--- src/rtl/twos_comp_word_sequencer_pkg.sv ---
// Shared state encoding, default width and counter sizing for the
// two's-complement word sequencer.
package twos_comp_pkg;

  typedef enum logic [1:0] {IDLE, SHIFT, DONE} state_e;

  localparam int DEFAULT_WIDTH = 8;

  function automatic int clog2(input int value);
    int result;
    result = 0;
    while ((1 << result) < value) result++;
    return result;
  endfunction

endpackage

--- src/rtl/twos_comp_word_sequencer_if.sv ---
// Word-level valid/ready bundle for the sequencer; the ovf wire only exists
// when TC_OVF_FLAG_EN is defined.
interface twos_comp_word_sequencer_if
  import twos_comp_pkg::*;
  #(parameter int WIDTH = DEFAULT_WIDTH);

  logic             in_valid;
  logic             in_ready;
  logic [WIDTH-1:0] in_data;
  logic             out_valid;
  logic             out_ready;
  logic [WIDTH-1:0] out_data;
  logic             busy;
`ifdef TC_OVF_FLAG_EN
  logic             ovf;

  modport master (output in_valid, in_data, out_ready,
                  input  in_ready, out_valid, out_data, busy, ovf);
  modport slave  (input  in_valid, in_data, out_ready,
                  output in_ready, out_valid, out_data, busy, ovf);
`else
  modport master (output in_valid, in_data, out_ready,
                  input  in_ready, out_valid, out_data, busy);
  modport slave  (input  in_valid, in_data, out_ready,
                  output in_ready, out_valid, out_data, busy);
`endif

endinterface

--- src/rtl/twos_comp_word_sequencer_serial_bit.sv ---
// Bit-serial two's-complement core: copies bits up to and including the
// first one, then inverts every later bit.
module serial_twos_comp_bit (
  input  logic t_clock,
  input  logic r_n,
  input  logic clr,
  input  logic x,
  output logic y
);

  logic seen_one_q;
  logic seen_one_d;

  always_comb begin
    seen_one_d = clr ? 1'b0 : (seen_one_q | x);
  end

  assign y = seen_one_q ? ~x : x;

  always_ff @(posedge t_clock or negedge r_n) begin
    if (!r_n) seen_one_q <= 1'b0;
    else      seen_one_q <= seen_one_d;
  end

endmodule

--- src/rtl/twos_comp_word_sequencer.sv ---
// Word sequencer around the serial two's-complement core: capture, stream
// LSB-first, present the negated word. Optional ovf flag via TC_OVF_FLAG_EN.
module twos_comp_word_sequencer
  import twos_comp_pkg::*;
  #(parameter int WIDTH = DEFAULT_WIDTH)
  (
  input logic                        t_clock,
  input logic                        r_n,
  twos_comp_word_sequencer_if.slave  bus
);

  localparam int            CW   = (clog2(WIDTH) < 1) ? 1 : clog2(WIDTH);
  localparam logic [CW-1:0] LAST = CW'(WIDTH - 1);

  state_e           state_q, state_d;
  logic [WIDTH-1:0] shift_q, shift_d;
  logic [WIDTH-1:0] result_q, result_d;
  logic [CW-1:0]    count_q, count_d;
  logic             in_ready_q, out_valid_q, busy_q;
  logic             core_clr, core_x, core_y;

  // The core is cleared on the acceptance edge and sees zeros outside SHIFT.
  assign core_clr = (state_q == IDLE) && bus.in_valid;
  assign core_x   = (state_q == SHIFT) ? shift_q[0] : 1'b0;

  serial_twos_comp_bit u_core (
    .t_clock (t_clock),
    .r_n     (r_n),
    .clr     (core_clr),
    .x       (core_x),
    .y       (core_y)
  );

  always_comb begin
    state_d  = state_q;
    shift_d  = shift_q;
    result_d = result_q;
    count_d  = count_q;
    case (state_q)
      IDLE: begin
        if (bus.in_valid) begin
          shift_d = bus.in_data;
          count_d = '0;
          state_d = SHIFT;
        end
      end
      SHIFT: begin
        shift_d  = shift_q >> 1;
        result_d = {core_y, result_q[WIDTH-1:1]};
        count_d  = count_q + 1'b1;
        if (count_q == LAST) state_d = DONE;
      end
      DONE: begin
        if (bus.out_ready) state_d = IDLE;
      end
      default: state_d = IDLE;
    endcase
  end

  // Handshake outputs are registered from the next state so they change only on edges.
  always_ff @(posedge t_clock or negedge r_n) begin
    if (!r_n) begin
      state_q     <= IDLE;
      shift_q     <= '0;
      result_q    <= '0;
      count_q     <= '0;
      in_ready_q  <= 1'b1;
      out_valid_q <= 1'b0;
      busy_q      <= 1'b0;
    end else begin
      state_q     <= state_d;
      shift_q     <= shift_d;
      result_q    <= result_d;
      count_q     <= count_d;
      in_ready_q  <= (state_d == IDLE);
      out_valid_q <= (state_d == DONE);
      busy_q      <= (state_d != IDLE);
    end
  end

  assign bus.in_ready  = in_ready_q;
  assign bus.out_valid = out_valid_q;
  assign bus.out_data  = result_q;
  assign bus.busy      = busy_q;

`ifdef TC_OVF_FLAG_EN
  // Only the most-negative word negates to itself; flag it from capture to handshake.
  localparam logic [WIDTH-1:0] MOST_NEG = {1'b1, {(WIDTH-1){1'b0}}};
  logic ovf_q, ovf_d;

  always_comb begin
    ovf_d = ovf_q;
    if ((state_q == IDLE) && bus.in_valid)        ovf_d = (bus.in_data == MOST_NEG);
    else if ((state_q == DONE) && bus.out_ready)  ovf_d = 1'b0;
  end

  always_ff @(posedge t_clock or negedge r_n) begin
    if (!r_n) ovf_q <= 1'b0;
    else      ovf_q <= ovf_d;
  end

  assign bus.ovf = ovf_q;
`endif

endmodule

--- src/flat_wrapper.sv ---
// flat-port wrapper written by rule: the top's interface ports become plain ports
module twos_comp_word_sequencer_flat import twos_comp_pkg::*;
#(parameter int WIDTH = DEFAULT_WIDTH)
  (t_clock, r_n, bus_in_valid, bus_in_data, bus_out_ready, bus_in_ready, bus_out_valid, bus_out_data, bus_busy);
  twos_comp_word_sequencer_if #(.WIDTH(WIDTH)) bus_i ();
  input logic t_clock;
  input logic r_n;
  input wire logic [$bits(bus_i.in_valid)-1:0] bus_in_valid;
  input wire logic [$bits(bus_i.in_data)-1:0] bus_in_data;
  input wire logic [$bits(bus_i.out_ready)-1:0] bus_out_ready;
  output wire logic [$bits(bus_i.in_ready)-1:0] bus_in_ready;
  output wire logic [$bits(bus_i.out_valid)-1:0] bus_out_valid;
  output wire logic [$bits(bus_i.out_data)-1:0] bus_out_data;
  output wire logic [$bits(bus_i.busy)-1:0] bus_busy;
  assign bus_i.in_valid = bus_in_valid;
  assign bus_i.in_data = bus_in_data;
  assign bus_i.out_ready = bus_out_ready;
  assign bus_in_ready = bus_i.in_ready;
  assign bus_out_valid = bus_i.out_valid;
  assign bus_out_data = bus_i.out_data;
  assign bus_busy = bus_i.busy;
  twos_comp_word_sequencer #(.WIDTH(WIDTH)) u_core (.t_clock(t_clock), .r_n(r_n), .bus(bus_i));
endmodule
--- config.mk ---
export PLATFORM = ihp-sg13g2
export DESIGN_NAME = twos_comp_word_sequencer_flat
export DESIGN_NICKNAME = d
export VERILOG_FILES = /design/src/rtl/twos_comp_word_sequencer_pkg.sv /design/src/rtl/twos_comp_word_sequencer_if.sv /design/src/rtl/twos_comp_word_sequencer_serial_bit.sv /design/src/rtl/twos_comp_word_sequencer.sv /design/src/flat_wrapper.sv
export SDC_FILE = /design/constraint.sdc
export NUM_CORES = 1
export LEC_CHECK = 0
export BUFFER_PORTS_ARGS = -buffer_cell sg13g2_buf_1
export CORE_MARGIN = 22
export CORE_UTILIZATION = 30
export DETAILED_ROUTE_END_ITERATION = 16
export SYNTH_ARGS = -nofsm -noshare
export SYNTH_HDL_FRONTEND = slang
export SYNTH_SLANG_ARGS = --single-unit
--- constraint.sdc ---
create_clock -name t_clock -period 0.9 [get_ports t_clock]
set_input_delay 0.045 -clock t_clock [delete_from_list [all_inputs] [get_ports t_clock]]
set_output_delay 0.045 -clock t_clock [all_outputs]
set_load 0.02 [all_outputs]
==> results of run 1 <==
-- sequential cells by signal, indices dropped and copies added (netlist names) --
signal                    cells
u_core.bus.in_ready           1
u_core.bus.out_valid          1
u_core.shift_q                8
u_core.u_core.seen_one_q      1
u_core.bus.busy               1
u_core.bus.out_data           8
u_core.state_q                1
u_core.count_q                3
-- how the worst min path moves through the flow --
stage / slack, ns / end / cells after the start
global route: 0.06 / u_core.shift_q[5]$_DFFE_PN0P_ / 3
finish: 0.06 / u_core.shift_q[1]$_DFFE_PN0P_ / 3
floorplan: 0.14 / u_core.bus.busy$_DFF_PN0_ / 0
detailed placement: 0.25 / u_core.shift_q[1]$_DFFE_PN0P_ / 3
CTS: 0.05 / u_core.shift_q[1]$_DFFE_PN0P_ / 3
global placement: 0.26 / u_core.shift_q[1]$_DFFE_PN0P_ / 3
-- layout make-up --
cell class              instances  area (sq um)
multi-input cells              59         640.5
repair buffers                 35         270.3
fillers                       409          4139
clock buffers                   5         72.58
flip-flops and latches         24          1176
inverters                       5         27.22
-- report_power, final --
| group | switching (mW) | internal [mW] |
|---|---|---|
| logic | 0.524 | 0.494 |
| registers | 0.206 | 2.07 |
| clock network | 0.227 | 0.205 |
| total | 0.957 | 2.77 |
-- through the flow --
| stage | instance area [sq um] | total power [mW] | instances | hold slack [ns] | util (%) |
|---|---|---|---|---|---|
| floorplan | 1931 | 3.048 | 94 | 0.1420 | - |
| global placement | 2112 | 3.277 | 123 | 0.2570 | 33.39 |
| detailed placement | 2112 | 3.322 | 123 | 0.2545 | 33.39 |
| CTS | 2185 | 3.749 | 128 | 0.04980 | 34.54 |
| global route | 2186 | 3.916 | 128 | 0.06470 | 34.57 |
| finish | 2186 | 3.725 | 128 | 0.05535 | 34.57 |
-- metal layers --
metal   global-route usage [%]  up-vias  share of wire [%]
Metal1                       -      424                  -
Metal2                   7.883      361                 52
Metal3                   5.153       10                 46
Metal4                       0        0                1.2
Metal5                       0        -                  0
-- worst max-delay path: cells and delay by family (launching register included) --
family,cells,cell delay [ns]
AOI/OAI and AO/OA,1,0.08
buffers and inverters,3,0.40
DFF,1,0.22
-- what timing repair did --
item | in CTS | in global routing
setup buffers | 0 | 0
endpoints found under the setup margin | 0 | 6
resized for setup | 0 | 1
hold endpoints to repair | 0 | 0
hold buffers | 0 | 0
-- cell families after synthesis --
| family | after synthesis | share of synthesized area (%) |
|---|---|---|
| and+or+nand+nor | 14 | 6.768 |
| buffers and inverters | 11 | 5.922 |
| xor gates and xnor gates | 1 | 0.7520 |
| DFF | 24 | 60.91 |
| muxes | 9 | 8.460 |
| AOI/OAI and AO/OA | 35 | 17.19 |
-- synthesized netlist by cell type, drive strengths merged --
cell,count
nand2b,3
dfrbpq,24
a22oi,8
a21oi,1
or2,1
xnor2,1
buf,6
nor2b,2
mux2,9
inv,5
nor3,1
nor2,2
nand3b,1
nand3,1
nand2,3
o21ai,26
==> metrics.md, run 1 <==
| Metric | Value |
|---|---|
| Status | finished clean |
| Max VDD drop | 0.007333 V |
| Post-synth top area cell | dfrbpq_1 |
| Gr usage total | under 10% |
| Routed WL per cell | 26.16 um |
| Routed wire length | approximately 3.3 mm |
| Clock sink total | 24 |
| Wl on Metal2 | 1.758 mm |
| DR vias | ~800 |
| Post-synthesis sequential area ratio | between 60 and 70% |
| Mapped Area | 1931 sq um |
| Flops & latches, synth | 24 |
| Vias per cell | 6.211 |
| Post-DP HPWL | 2.608 mm |
| Worst Path Max Fanout | 8 |
| Crit start category | register |
| Worst min path class | input pin to register |
| Clock tree from TritonCTS | built |
| Die X | 124.2 um |
| P per Cell Area | 1704 nW/um^2 |
| Final setup fails | 0 |
| Cells along the critical path | buf_2 > buf_2 > buf_1 > o21ai_1 |
| CTS max path bufs | 2 |
| Max-cap violations | 0 |
| Final worst-path cycle share | 89.75% |
| Slew @ Worst Pin | 0.1702 ns |
| WL Metal4 | 39 um |
| First-pass GRT wire length | ~5.3 mm |
| Vias in the first global route | 816 |
| Initial antenna violation count | 0 |
| Top cell by count, worst path | buf_2 |
| Row Count | 21 |
| Syn Nets | 106 |
| Ant. Diodes | 0 |
| CP Data Arrival Time | 0.88 ns |
| Dpl ws | between 0.05 and 0.06 ns |
| H-tree depth | 2 |
| GP Congestion | 0.5071 |
| Core area | 6325 sq um |
| Worst Reg2Reg Path Length in Cells | 4 |
| Ys Warns | 1 |
| Starting Density | 30.52% |
| Die Y | around 120 um |
| Worst-Skew Late Latency | approximately 0.19 ns |
| Reg-to-Reg End | u_core.shift_q[2]$_DFFE_PN0P_ |
| Nets@finish | roughly 140 |
| GRT overflow | 0 |
| Clk slew on worst S/H paths | around 0.04 ns |
| Hold Path Origin | bus_in_data[1] |
| Largest net degree at the start of global routing | 9 |
| Netlist cell types | 21 |
| CTS root buffer | buf_4 |
| Max-fanout violation count | 0 |
| DRT antenna net count | 0 |
| CP required | ~0.98 ns |
| Synth Area per Inst | 20.54 sq um |
| # DRC | 0 |
| Synth top area share | 60.91% |
| FF-to-FF setup slack | 0.09 ns |
| R2R Path Start | u_core.bus.out_valid$_DFF_PN0_ |
| Fraction of layout cells with a size suffix above 1 | 10.16% |
| Num CTS Buffers | 5 |
| DRT Pass-1 Iters | 4 |
| Most frequent cells in the layout | buf_1 (29), o21ai_1 (26), dfrbpq_1 (24) |
| Iteration-0 DRC Markers | 51 |
| Leakage | 269.4 nW |
| Slowest-stage cell, CP | dfrbpq_1 |
| Fin crit period | 0.8077 ns |
| Most common cell after layout, fill and taps aside | buf_1 |
| Crit Path Category | register to register |
| Tapcells | 0 |
| Crit. End Element | register |
| Skew final | 0.006333 ns |
| Setup ws final | 0.09227 ns |
| FMAX | 1238 MHz |
| Routed length on Metal3 | 1.551 mm |
| Mapped Cells | 94 |
| Buffers on Ports | 22 |
| Die area | 15430 sq um |
| Worst Setup EP | u_core.shift_q[2]$_DFFE_PN0P_ |
| RSZ-0062 raised after global routing | no |
| Area growth syn-to-layout | 13.25% |
| CP peak stage delay | 0.22 ns |
| Worst rel slew slack | 93.21% |
| IO Pins | 23 |
| Synth area leaders | dfrbpq_1 (61%), o21ai_1 (12%), mux2_1 (8.5%) |
| Final Hold Fails | 0 |
| Max Transition Viols Final | 0 |
| Worst setup path start | u_core.bus.out_valid$_DFF_PN0_ |
| Final setup TNS | 0 ns |
(Power assumes the default switching activity.)
==> run 2: changes to the inputs <==
Settings changed: CELL_PAD_IN_SITES_DETAIL_PLACEMENT set to 0, CELL_PAD_IN_SITES_GLOBAL_PLACEMENT set to 1, PLACE_DENSITY_LB_ADDON set to 0.1.
==> metrics.md, run 2 (synthesized netlist as in run 1, its figures left out) <==
| Metric | Value |
|---|---|
| Status | finished clean (unchanged) |
| Multi-input gate area | 640.5 sq um (unchanged) |
| Routed wire length | 3.348 mm (was 3.349 mm) |
| Clock sink total | 24 (unchanged) |
| # DRC | 0 (unchanged) |
| Layout Utilization | 34.60% (was 34.57%) |
| Ant. Diodes | 0 (unchanged) |
| Post-cts resize count | 0 (unchanged) |
| GRT overflow | 0 (unchanged) |
| Slew @ Worst Pin | 0.2216 ns (was 0.1702 ns) |
| Worst Setup EP | u_core.count_q[1]$_DFFE_PN0P_ (was u_core.shift_q[2]$_DFFE_PN0P_) |
| Hold_buf cts | 0 (unchanged) |
| Dpl cells | 123 (unchanged) |
| Clk slew on worst S/H paths | 0.05 ns (was 0.04 ns) |
| RSZ-0062 raised after global routing | no (unchanged) |
| Area growth syn-to-layout | 13.35% (was 13.25%) |
| FMAX | 1256 MHz (was 1238 MHz) |
| Most common cell after layout, fill and taps aside | buf_1 (unchanged) |
| Final worst-path cycle share | 88.45% (was 89.75%) |
| CP Data Arrival Time | 0.86 ns (was 0.88 ns) |
| Post CTS Setup Buffer Count | 0 (unchanged) |
| Final setup fails | 0 (unchanged) |
| R2R Path Start | u_core.state_q[0]$_DFF_PN0_ (was u_core.bus.out_valid$_DFF_PN0_) |
| Largest net degree at the start of global routing | 9 (unchanged) |
| Worst setup path start | u_core.state_q[0]$_DFF_PN0_ (was u_core.bus.out_valid$_DFF_PN0_) |
| Skew final | 0.004649 ns (was 0.006333 ns) |
| DRT Pass-1 Iters | 3 (was 4) |
| Core area | 6325 sq um (unchanged) |
| Worst rel slew slack | 91.16% (was 93.21%) |
| Final setup TNS | 0 ns (unchanged) |
| GP Congestion | 0.5008 (was 0.5071) |
| Initial antenna violation count | 0 (unchanged) |
| Starting Density | 30.52% (unchanged) |
| Max VDD drop | 0.005008 V (was 0.007333 V) |
| Worst min path class | input pin to register (unchanged) |
| Gr usage total | 3.261% (was 3.176%) |
| Crit. End Element | register (unchanged) |
| Reg-to-Reg End | u_core.count_q[1]$_DFFE_PN0P_ (was u_core.shift_q[2]$_DFFE_PN0P_) |
| Routed WL per cell | 26.16 um (about the same) |
| Crit start category | register (unchanged) |
| Buffers on Ports | 22 (unchanged) |
| FF-to-FF setup slack | 0.10 ns (was 0.09 ns) |
| P per Cell Area | 1699 nW/um^2 (was 1704 nW/um^2) |
| Tapcells | 0 (unchanged) |
| Max Transition Viols Final | 0 (unchanged) |
| Fin crit period | 0.7960 ns (was 0.8077 ns) |
| DRT antenna net count | 0 (unchanged) |
| CTS max path bufs | 2 (unchanged) |
| Row Count | 21 (unchanged) |
| Vias in the first global route | 878 (was 816) |
| Max-fanout violation count | 0 (unchanged) |
| Die Y | 124.2 um (unchanged) |
| Fill cell count | 406 (was 409) |
| H-tree depth | 2 (unchanged) |
| Final Hold Fails | 0 (unchanged) |
| Register area | 1176 sq um (unchanged) |
| Worst Reg2Reg Path Length in Cells | 4 (unchanged) |
| Fraction of layout cells with a size suffix above 1 | 7.031% (was 10.16%) |
| Vias per cell | 6.016 (was 6.211) |
| IO Pins | 23 (unchanged) |
| CP required | 0.96 ns (was 0.98 ns) |
| Die area | 15430 sq um (unchanged) |
| Post-DP HPWL | 2.660 mm (was 2.608 mm) |
| First-pass GRT wire length | 5.443 mm (was 5.284 mm) |
| Final Non-Filler Cells | 128 (unchanged) |
| Nets@finish | 142 (unchanged) |
| Most frequent cells in the layout | buf_1 (33), o21ai_1 (26), dfrbpq_1 (24) (was buf_1 (29), o21ai_1 (26), dfrbpq_1 (24)) |
| CTS root buffer | buf_4 (unchanged) |
| Die X | 124.2 um (unchanged) |
| DR vias | 770 (was 795) |
| Clock tree from TritonCTS | built (unchanged) |
| Worst-Skew Late Latency | 0.19 ns (about the same) |
| Worst Path Max Fanout | 7 (was 8) |
| Iteration-0 DRC Markers | 29 (was 51) |
| Max-cap violations | 0 (unchanged) |
| Num CTS Buffers | 5 (unchanged) |
| Leakage | 269.1 nW (was 269.4 nW) |
| Crit Path Category | register to register (unchanged) |
-- run 2: how the worst min path moves through the flow --
stage,startpoint,to,slack [ns],cells past startpoint
global route,bus_in_data[7],u_core.shift_q[7]$_DFFE_PN0P_,0.07,3
CTS,bus_in_data[1],u_core.shift_q[1]$_DFFE_PN0P_,0.05,3
floorplan,r_n,u_core.bus.busy$_DFF_PN0_,0.14,0
detailed placement,bus_in_data[2],u_core.shift_q[2]$_DFFE_PN0P_,0.26,3
finish,bus_in_data[2],u_core.shift_q[2]$_DFFE_PN0P_,0.06,3
global placement,bus_in_data[7],u_core.shift_q[7]$_DFFE_PN0P_,0.27,3
-- run 2: area by class of cell --
| cell class | instances | share of cell area (%) |
|---|---|---|
| sequential | 24 | 53.73 |
| multi-input combinational | 59 | 29.27 |
| timing repair buffer | 35 | 12.44 |
| clock buffer | 5 | 3.317 |
| inverter | 5 | 1.244 |
-- run 2: layer usage --
metal	vias up	wire length (um)	global-route usage, %	part of all wire, %
Metal1	425	-	-	-
Metal5	-	0	0	0
Metal4	0	5	0	0.15
Metal3	2	1605	5.703	48
Metal2	343	1738	7.547	52
-- run 2: worst max-delay path, cell delays in order, from the launching register on --
cell and delay, ns:
dfrbpq_1 0.24, nor2_1 0.12, buf_1 0.17, o21ai_1 0.08, o21ai_1 0.05
-- run 2: power by group --
| group | switching, mW | internal (mW) | total, mW |
|---|---|---|---|
| logic | 0.509 | 0.508 | 1.02 |
| registers | 0.209 | 2.07 | 2.28 |
| clock network | 0.217 | 0.205 | 0.422 |
-- run 2: per-stage QoR --
stage / worst slack [ns] / hold slack, ns / area (sq um) / power [mW]
global placement: 0.1033 / 0.2692 / 2116 / 3.346
CTS: 0.09582 / 0.05372 / 2188 / 3.780
finish: 0.1040 / 0.06243 / 2188 / 3.717
floorplan: 0.1121 / 0.1420 / 1931 / 3.048
detailed placement: 0.1124 / 0.2646 / 2116 / 3.352
global route: 0.01032 / 0.06536 / 2188 / 3.946
==> run 3: changes to the inputs <==
Settings changed: CORE_ASPECT_RATIO set to 0.8.
==> metrics.md, run 3 (synthesized netlist as in run 1, its figures left out) <==
| Metric | Value |
|---|---|
| Die Y | 115.8 um (was 124.2 um) |
| Starting Density | 31.78% (was 30.52%) |
| Post-cts resize count | 0 (unchanged) |
| Max-fanout violation count | 0 (unchanged) |
| DRT antenna net count | 0 (unchanged) |
| Worst Path Max Fanout | 8 (was 7) |
| Tapcells | 0 (unchanged) |
| Clock tree from TritonCTS | built (unchanged) |
| Post-DP HPWL | 2.644 mm (was 2.660 mm) |
| FMAX | 1211 MHz (was 1256 MHz) |
| Slew @ Worst Pin | 0.2363 ns (was 0.2216 ns) |
| CP peak stage delay | 0.20 ns (was 0.24 ns) |
| Hold_buf cts | 0 (unchanged) |
| Routed wire length | 3.423 mm (was 3.348 mm) |
| Max Transition Viols Final | 0 (unchanged) |
| Crit. End Element | output port (was register) |
| Max-cap violations | 0 (unchanged) |
| Final worst-path cycle share | 91.72% (was 88.45%) |
| IO Pins | 23 (unchanged) |
| CTS root buffer | buf_4 (unchanged) |
| CP required | 0.85 ns (was 0.96 ns) |
| Iteration-0 DRC Markers | 32 (was 29) |
| Nets@finish | 143 (was 142) |
| Crit start category | register (unchanged) |
| Clock sink total | 24 (unchanged) |
| CTS max path bufs | 2 (unchanged) |
| Row Count | 18 (was 21) |
| Gr usage total | 3.227% (was 3.261%) |
| Slowest-stage cell, CP | dfrbpq_1 (unchanged) |
| # DRC | 0 (unchanged) |
| Vias in the first global route | 890 (was 878) |
| Worst min path class | input pin to register (unchanged) |
| Core area | 6075 sq um (was 6325 sq um) |
| Final setup fails | 0 (unchanged) |
| Final Hold Fails | 0 (unchanged) |
| Fin crit period | 0.8254 ns (was 0.7960 ns) |
| H-tree depth | 2 (unchanged) |
| RSZ-0062 raised after global routing | no (unchanged) |
| Leakage | 249.4 nW (was 269.1 nW) |
| Clk slew on worst S/H paths | 0.05 ns (about the same) |
| GP Congestion | 0.4835 (was 0.5008) |
| Max VDD drop | 0.01249 V (was 0.005008 V) |
| Post CTS Setup Buffer Count | 0 (unchanged) |
| CP top delay family | buffers and inverters (was flip-flops) |
| Vias per cell | 5.953 (was 6.016) |
| Final setup TNS | 0 ns (unchanged) |
| GRT overflow | 0 (unchanged) |
| DRT Pass-1 Iters | 3 (unchanged) |
| Tot Pwr | 3.697 mW (was 3.717 mW) |
| Crit path buf inv count | 3 (was 1) |
| Skew final | 0.003797 ns (was 0.004649 ns) |
| Routed WL per cell | 26.53 um (was 26.16 um) |
| Die X | 133.7 um (was 124.2 um) |
| Most frequent cells in the layout | buf_1 (33), o21ai_1 (26), dfrbpq_1 (24) (unchanged) |
| Area growth syn-to-layout | 13.06% (was 13.35%) |
| Most common cell after layout, fill and taps aside | buf_1 (unchanged) |
| Buffers on Ports | 22 (unchanged) |
| Hold slack | 0.05780 ns (was 0.06243 ns) |
| Top cell by count, worst path | buf_1 (was o21ai_1) |
| Cells along the critical path | buf_2 > buf_1 > buf_1 (was nor2_1 > buf_1 > o21ai_1 > o21ai_1) |
| Largest net degree at the start of global routing | 9 (unchanged) |
| Initial antenna violation count | 0 (unchanged) |
| Die area | 15470 sq um (was 15430 sq um) |
| Worst rel slew slack | 90.58% (was 91.16%) |
| DR vias | 768 (was 770) |
| Fraction of layout cells with a size suffix above 1 | 7.752% (was 7.031%) |
| P per Cell Area | 1694 nW/um^2 (was 1699 nW/um^2) |
| Crit Path Category | register to output port (was register to register) |
| Status | finished clean (unchanged) |
| CP Data Arrival Time | 0.78 ns (was 0.86 ns) |
| Num CTS Buffers | 5 (unchanged) |
| Ant. Diodes | 0 (unchanged) |
| First-pass GRT wire length | 5.443 mm (unchanged) |
| Worst-Skew Late Latency | 0.19 ns (about the same) |
==> run 3: stage by stage <==
step,area (sq um),instances,setup slack (ns),util (%)
6_report,2183,129,0.07456,35.93
4_1_cts,2183,129,0.05399,35.93
3_5_place_dp,2110,124,0.1275,34.74
5_1_grt,2183,129,0.001734,35.93
3_3_place_gp,2110,124,0.1293,34.74
2_1_floorplan,1931,94,0.1121,-
==> run 3: area by class of cell <==
| cell class | count | area, sq um |
|---|---|---|
| Clock buffer | 5 | 72.58 |
| Multi-Input combinational cell | 59 | 640.5 |
| Timing Repair Buffer | 36 | 266.7 |
| Sequential cell | 24 | 1176 |
| Fill cell | 409 | 3892 |
| Inverter | 5 | 27.22 |
==> run 3: power by group <==
part	internal [mW]	switching, mW	total [mW]
clock	0.205	0.222	0.427
combinational	0.487	0.515	1.00
sequential	2.07	0.200	2.27
==> run 3: layer usage <==
layer	up-vias	track usage [%]	wire [um]
Metal1	423	-	-
Metal2	345	7.035	1720
Metal5	-	0	0
Metal3	0	5.961	1702
Metal4	0	0	0
==> run 3: path summary, 6_finish.rpt <==
check	to	startpoint	slack, ns	depth (start not counted)
max	bus_out_valid	u_core.bus.out_valid$_DFF_PN0_	0.07	3
min	u_core.shift_q[2]$_DFFE_PN0P_	bus_in_data[2]	0.06	3
max reg2reg	u_core.shift_q[4]$_DFFE_PN0P_	u_core.bus.out_valid$_DFF_PN0_	0.10	4
min reg2reg	u_core.shift_q[3]$_DFFE_PN0P_	u_core.shift_q[3]$_DFFE_PN0P_	0.30	2
max in group asynchronous	u_core.bus.busy$_DFF_PN0_	r_n	0.52	2
min in group asynchronous	u_core.shift_q[1]$_DFFE_PN0P_	r_n	0.07	1
==> run 3: worst register-to-register path: cells and delay by family (launching register included) <==
family,cells,stage delay (ns)
flops,1,0.20
buf+inv,2,0.32
compound gates,2,0.15
